<file path="src/rtl/key_debounce.sv">
// Push-button debouncer: 2-flop synchronizer, per-key stability counter,
// registered press/release pulses and a sticky pressed-since-clear flag.
module key_debounce #(
    parameter int NUM_KEYS = 2,
    parameter int CNT_MAX  = 1000000
) (
    input  logic                clk50m,
    input  logic                reset,
    input  logic [NUM_KEYS-1:0] key_in,
    input  logic [NUM_KEYS-1:0] clr,
    output logic [NUM_KEYS-1:0] key_stable,
    output logic [NUM_KEYS-1:0] key_press,
    output logic [NUM_KEYS-1:0] key_release,
    output logic [NUM_KEYS-1:0] key_latched
);

    localparam int W = $clog2(CNT_MAX);
    localparam logic [W-1:0] LAST = W'(CNT_MAX - 1);

    logic [NUM_KEYS-1:0] meta;
    logic [NUM_KEYS-1:0] key_sync;

    // Synchronizer idles high so reset looks like "all released".
    always_ff @(posedge clk50m or posedge reset) begin
        if (reset) begin
            meta     <= '1;
            key_sync <= '1;
        end else begin
            meta     <= key_in;
            key_sync <= meta;
        end
    end

    for (genvar i = 0; i < NUM_KEYS; i++) begin : g_key
        logic [W-1:0] cnt;
        logic         stable_q;
        logic         press_q;
        logic         rel_q;
        logic         latch_q;

        always_ff @(posedge clk50m or posedge reset) begin
            if (reset) begin
                cnt      <= '0;
                stable_q <= 1'b1;
                press_q  <= 1'b0;
                rel_q    <= 1'b0;
                latch_q  <= 1'b0;
            end else begin
                press_q <= 1'b0;
                rel_q   <= 1'b0;
                // Set wins over a coincident clear.
                latch_q <= press_q | (latch_q & ~clr[i]);
                if (key_sync[i] == stable_q) begin
                    cnt <= '0;
                end else if (cnt == LAST) begin
                    cnt      <= '0;
                    stable_q <= key_sync[i];
                    press_q  <= ~key_sync[i];
                    rel_q    <= key_sync[i];
                end else begin
                    cnt <= cnt + W'(1);
                end
            end
        end

        assign key_stable[i]  = stable_q;
        assign key_press[i]   = press_q;
        assign key_release[i] = rel_q;
        assign key_latched[i] = latch_q;
    end

endmodule

</file>
<file path="config.mk">
export PLATFORM = ihp-sg13g2
export DESIGN_NAME = key_debounce
export DESIGN_NICKNAME = d
export VERILOG_FILES = /design/src/rtl/key_debounce.sv
export SDC_FILE = /design/constraint.sdc
export NUM_CORES = 1
export LEC_CHECK = 0
export BUFFER_PORTS_ARGS = -buffer_cell sg13g2_buf_2
export CAP_MARGIN = 25
export CORE_ASPECT_RATIO = 2
export CORE_MARGIN = 24
export CORE_UTILIZATION = 40
export DETAILED_ROUTE_END_ITERATION = 10
export REMOVE_ABC_BUFFERS = 1
export SLEW_MARGIN = 5
export SYNTH_ARGS = -nofsm -noshare
export SYNTH_HDL_FRONTEND = slang
export SYNTH_SLANG_ARGS = --single-unit
</file>
<file path="constraint.sdc">
create_clock -name clk50m -period 1.4 [get_ports clk50m]
set_input_delay 0.14 -clock clk50m [delete_from_list [all_inputs] [get_ports clk50m]]
set_output_delay 0.14 -clock clk50m [all_outputs]
set_load 0.05 [all_outputs]
</file>
==> results of run 1 <==
==> routing by layer <==
layer | routed length, um | global-route usage | vias up | share of wire
Metal5 | 0 | 0 | - | 0
Metal4 | 232 | 0 | 0 | 0.035
Metal3 | 2087 | 0.04573 | 34 | 0.31
Metal2 | 4383 | 0.1235 | 761 | 0.65
Metal1 | - | - | 964 | -
==> where the power goes <==
| part | internal (mW) | switching (mW) | total, mW |
|---|---|---|---|
| Combinational | 0.0195 | 0.0380 | 0.0576 |
| Clock | 0.481 | 0.350 | 0.832 |
| Sequential | 2.03 | 0.0130 | 2.04 |
==> state kept, by name (all words and copies together) (netlist names) <==
| name | flops |
|---|---|
| g_key.cnt | 40 |
| g_key.latch_q | 2 |
| g_key.press_q | 2 |
| g_key.rel_q | 2 |
| g_key.stable_q | 2 |
| key_sync | 2 |
| meta | 2 |
==> through the flow <==
| stage | instance area (um2) | utilization |
|---|---|---|
| 6_report | 4946 | 0.4452 |
| 5_1_grt | 4946 | 0.4452 |
| 4_1_cts | 4946 | 0.4452 |
| 3_5_place_dp | 4712 | 0.4241 |
| 3_3_place_gp | 4712 | 0.4241 |
| 2_1_floorplan | 4438 | - |
==> cells by family after synthesis <==
group	Yosys count	share of synthesized area
buf+inv	38	0.05217
flops	52	0.5591
compound gates	14	0.03106
simple gates	115	0.2358
mux	5	0.01991
xor+xnor	32	0.1020
==> worst min path at each step <==
stage	startpoint	endpoint	depth (start not counted)	slack (ns)
after floorplan	meta[0]	key_sync[0]	0	0.18
after global placement	meta[0]	key_sync[0]	0	0.18
after detailed placement	meta[1]	key_sync[1]	0	0.19
after CTS	key_in[1]	meta[1]	2	0.06
after global routing	key_in[1]	meta[1]	2	0.05
final	key_in[1]	meta[1]	2	0.07
==> cells in the final DEF, fill, tap and decap left out, drive strengths merged <==
cell type and n:
dfrbpq 52, buf 43, nor2 39, inv 26, xnor2 23, nor3 15, nand4 14, nor4 11
nand3 10, xor2 9, nand2 8, a21oi 6, mux2 5, and2 5, a21o 4, o21ai 4
or3 4, nor2b 3, and3 2, and4 2, or4 1, or2 1
==> area by class of cell <==
type,count,area (um2),area share
Clock buffer,9,212.3,0.04292
Timing Repair Buffer,34,274.0,0.05539
Inverter,22,119.8,0.02421
Sequential cell,52,2547,0.5150
Multi-Input combinational cell,166,1771,0.3580
Clock inverter,4,21.77,0.004402
==> worst register-to-register path, stage delays in order, from the launching register on <==
cell	delay, ns
dfrbpq_1	0.23
and4_2	0.22
nand3_1	0.17
nor3_2	0.26
mux2_1	0.21
==> cell usage after synthesis, drive strengths merged <==
master and number:
and4 2, nor4 11, and3 2, or4 1, nand3 10, o21ai 4, a21o 4, mux2 5
or3 4, nor3 15, a21oi 6, xor2 9, dfrbpq 52, inv 22, nand2 8, and2 5
nor2 39, xnor2 23, or2 1, nand4 14, nor2b 3, buf 16
==> flow_summary.ini, run 1 <==
[clock_tree]
clk_latency_ns = 0.17
cts_buffer_depth = 2
cts_tree = done
cts_setup_buffers = 0
cts-htree-levels = 3
clk_pin_slew_ns = 0.03
cts_made_buffers = 9
cts_resized = 0
holdBufCountCts = 0
root_buffer = buf_8
cts.sinks = 52

[outcome]
status = complete, no violations

[yosys]
synth_cell_types = 27
synth-seq-cells = 52
avgSynthCellArea_um2 = 17.80
netlist.area_leader.share = 0.5591
yosysWarnings = 1
synth_seq_area_share = 0.5591
synth_area_leaders = dfrbpq_1 (56%), xnor2_1 (7.3%), nor2_1 (6.2%)
syn_inst = 256
synth_area_um2 = 4556
synth_top_cell_by_area = dfrbpq_1

[sta]
post-route-period-util = 0.8618
skew_ns = 0.003627
timing.hold.ws_ns = 0.07002
drv_fanout = 0
setup_viol_count_final = 0
grt_setup_unrepaired = false
tightest_slew_ns = 0.3129
finalSetupTns_ns = 0
final.setup.worst_slack_ns = 0.1934
slew_violations = 0
min_period_ns = 1.207
finalHoldViolations = 0
relSlewSlack = 0.8752
max_freq_mhz = 828.8

[worst_setup_path]
worst-path-buf-inv = 0
r2r_slack_ns = 0.19
critPathLaunch = g_key[0].cnt[0]
cp_slowest_cell = nor3_2
critical_path_depth = 4
cp_data_arrival_time_ns = 1.26
critical_path.endpoint = g_key[0].stable_q
end_kind = register
required_ns = 1.46
crit_type = reg2reg
timing.rr.end = g_key[0].stable_q
slowest_delay_ns = 0.26
r2r-start = g_key[0].cnt[0]
cp_max_fo = 7
r2r_cells = 4
cp_cell_sequence = and4_2 > nand3_1 > nor3_2 > mux2_1
path_delay_family = simple AND/OR/NAND/NOR gates
startpoint_type = register

[die]
row_count = 39
die_h_um = 198.9
core_um2 = 11110
dieArea_um2 = 24560
tap_cells = 0
start_util = 0.4101
die_x_um = 123.5
num_io_pins = 14

[routing]
post_drt_wl_per_cell_um = 23.36
ant_nets = 0
first_pass_iters = 4
finalWirelength_mm = 6.704
vias = 1759
drt_iter0_markers = 98
vias_per_cell = 6.129
drc_errors = 0

[cells_and_area]
fillers = 678
fin_cells = 287
diodes = 0
nNetsFinal = 291
area_growth_pct = 8.562
final_layout_size_suffix_gt1_frac = 0.1010

[grt]
grt_overflow = 0
antenna_found_initial = 0
grt_pass1_vias = 1719
grt_max_degree = 9
grt_usage = 0.03971
grt_pass1_wl_mm = 10.76

[pwr]
p_leak_nw = 401.8
p_total_mw = 2.929
powerDensity_nw_per_um2 = 592.2
vdd_drop_max_mv = 7.008

[flow_run]
cap_violations = 0

[placement]
post-place-cells = 274
place_congestion = 0.4889
detailed_place_hpwl_mm = 5.177
io_buffer_count = 13
post-place-ws_ns = 0.2014

[min_path]
hold_path.class = in2reg
(Power assumes the default switching activity.)
==> run 2, diff against run 1 <==
ABC_AREA = 1   (was not set)
==> run 2 against run 1 <==
Compared with the run above: the run now ends with negative setup slack unresolved; synthesized cell count fell by 0.78%; die area fell by 5.2%; non-clock buffer count rose by 35; setup slack got worse by 0.35 ns; worst hold slack improved by 0.0056 ns; sequential power barely moved; utilization rose by 4.4 points; global-route usage rose by 0.13 points; clock-buffer cell count did not move; wire length fell by 4.3%; fmax fell by 22%; critical endpoint is now g_key[1].cnt[19].
==> flow_summary.ini, run 2 <==
[yosys]
synth_most_common_cell = dfrbpq_1
synth_area_leaders = dfrbpq_1 (60%), nor2_1 (8.4%), nor3_1 (7.8%)
avgSynthCellArea_um2 = 16.59
synth_top_cell_by_area = dfrbpq_1
synth_ff_type = dfrbpq_1
synth_commonest_cells = dfrbpq_1 (52), nor2_1 (49), inv_1 (44)
netlist.area_leader.share = 0.6047
syn_inst = 254
synth_cell_types = 22
synth_area_um2 = 4213
synth_seq_area_share = 0.6047
synth-seq-cells = 52
yosysWarnings = 1

[pwr]
sequentialPowerShare = 0.695
p_leak_nw = 344.9
p_sw_mw = 0.3932
internal_power_mw = 2.529
p_clk_frac = 0.282
switching_share = 0.1345
vdd_drop_max_mv = 5.162
powerDensity_nw_per_um2 = 589.2
p_comb_frac = 0.023

[clock_tree]
cts.sinks = 52
holdBufCountCts = 0
cts_buffer_depth = 2
cts-htree-levels = 3
clk_latency_ns = 0.17
clk_pin_slew_ns = 0.03
root_buffer = buf_8
cts_tree = done
cts_made_buffers = 9

[placement]
io_buffer_count = 13
post-place-cells = 299
place_congestion = 0.4480
placed_cell_area_um2 = 4567
detailed_place_hpwl_mm = 4.951

[sta]
setup_viol_count_final = 10
grt_setup_unrepaired = true
slew_violations = 0
skew_ns = 0.002292
post-route-period-util = 1.111
max_freq_mhz = 642.9
relSlewSlack = 0.8648
drv_fanout = 0
min_period_ns = 1.555
tightest_slew_ns = 0.3391
finalHoldViolations = 0
final.setup.worst_slack_ns = -0.1554

[outcome]
status = finished, violations left
violations = negative setup slack

[routing]
finalWirelength_mm = 6.415
vias = 1766
vias_per_cell = 5.417
dr_wl_metal3_mm = 1.999
drt_iter0_markers = 77
drc_errors = 0
post_drt_wl_per_cell_um = 19.68
ant_nets = 0
first_pass_iters = 4
metal2Wirelength_mm = 4.307
route.metal4.wl_um = 109
top_layer = Metal4

[worst_setup_path]
end_kind = register
crit_type = reg2reg
required_ns = 1.45
cp_data_arrival_time_ns = 1.61
cp_max_fo = 4
startpoint_type = register

[cells_and_area]
regMostFlops = g_key.cnt
regArea_um2 = 2551
fillers = 600
layout_commonest_cell = dfrbpq_1
area_growth_pct = 17.74
multiInputGateArea_um2 = 1390
nNetsFinal = 330
diodes = 0
final_cell_area_um2 = 4961
largest_reg_flops = 40
fin_cells = 326
final_layout_size_suffix_gt1_frac = 0.1902
final_cell_mix = dfrbpq_1 (50), buf_1 (49), nor2_1 (45)

[grt]
grt_overflow = 0
antenna_found_initial = 0
grt_pass1_wl_mm = 10.53
grt_max_degree = 9
grt_usage = 0.04105
grt_pass1_vias = 1700

[flow_run]
cap_violations = 0

[die]
die_x_um = 120.6
dieArea_um2 = 23290
die_h_um = 193.1
row_count = 37
tap_cells = 0
start_util = 0.4156
num_io_pins = 14
core_um2 = 10140

[min_path]
hold_path.class = in2reg
-- run 2: final cells by class --
type	count	share of cell area
Clock buffer	9	0.04279
Clock inverter	4	0.004389
Inverter	44	0.05011
Multi-Input combinational cell	148	0.2802
Sequential cell	52	0.5143
Timing Repair Buffer	69	0.1083
-- run 2: what timing repair did --
action / 4_1_cts / 5_1_grt
resized for setup: 7 / 13
setup buffers: 15 / 4
setup endpoints to repair: 10 / 19
pin swaps: 2 / 4
-- run 2: cells by family after synthesis --
logic type	after synthesis	share of synthesized area
AO/OA/AOI/OAI	8	0.01895
AND/OR/NAND/NOR	138	0.2954
XOR/XNOR	2	0.006891
buffers and inverters	54	0.07407
flip-flops	52	0.6047
-- run 2: power by group through the flow --
stage	Combinational, mW	Clock (mW)	Sequential [mW]
finish	0.0679	0.823	2.03
global route	0.0774	0.902	2.03
CTS	0.0674	0.851	2.03
detailed placement	0.0656	0	2.05
global placement	0.0644	0	2.05
floorplan	0.0330	0	2.05
-- run 2: worst paths after layout --
check / start / endpoint / slack, ns / cells past startpoint
max: g_key[1].cnt[1] / g_key[1].cnt[19] / -0.16 / 11
min: key_in[1] / meta[1] / 0.08 / 2
max reg2reg: g_key[1].cnt[1] / g_key[1].cnt[19] / -0.16 / 11
min reg2reg: meta[0] / key_sync[0] / 0.19 / 0
max in group asynchronous: reset / g_key[0].cnt[18] / 0.69 / 4
min in group asynchronous: reset / g_key[1].latch_q / 0.26 / 2
-- run 2: per-layer routing --
metal   vias to the layer above  track usage
Metal3                       26      0.04872
Metal1                      984            -
Metal4                        0            0
Metal5                        -            0
Metal2                      756       0.1245
-- run 2: metrics by stage --
stage                     total power [mW]  setup WS [ns]  setup TNS [ns]    util  hold slack [ns]
after global placement               2.113        -0.1235         -0.5091  0.4505           0.1850
after detailed placement             2.114        -0.1847         -0.9085  0.4505           0.1862
after floorplan                      2.083        -0.1494         -0.8220       -           0.1836
final                                2.923        -0.1554         -0.7756  0.4894          0.07566
after global routing                 3.010        -0.3296          -2.699  0.4894          0.06040
after CTS                            2.948        -0.1743          -1.041  0.4858          0.06352
-- run 2: critical path: stages (launching register included) --
cell and delay [ns]:
dfrbpq_2 0.19, nand2_2 0.07, nor3_2 0.09, nand4_1 0.17
nor3_2 0.12, nand3_1 0.13, nor3_2 0.11, nand3_1 0.15
nor3_2 0.19, nand2_2 0.09, nand2b_2 0.04, nor2b_2 0.09
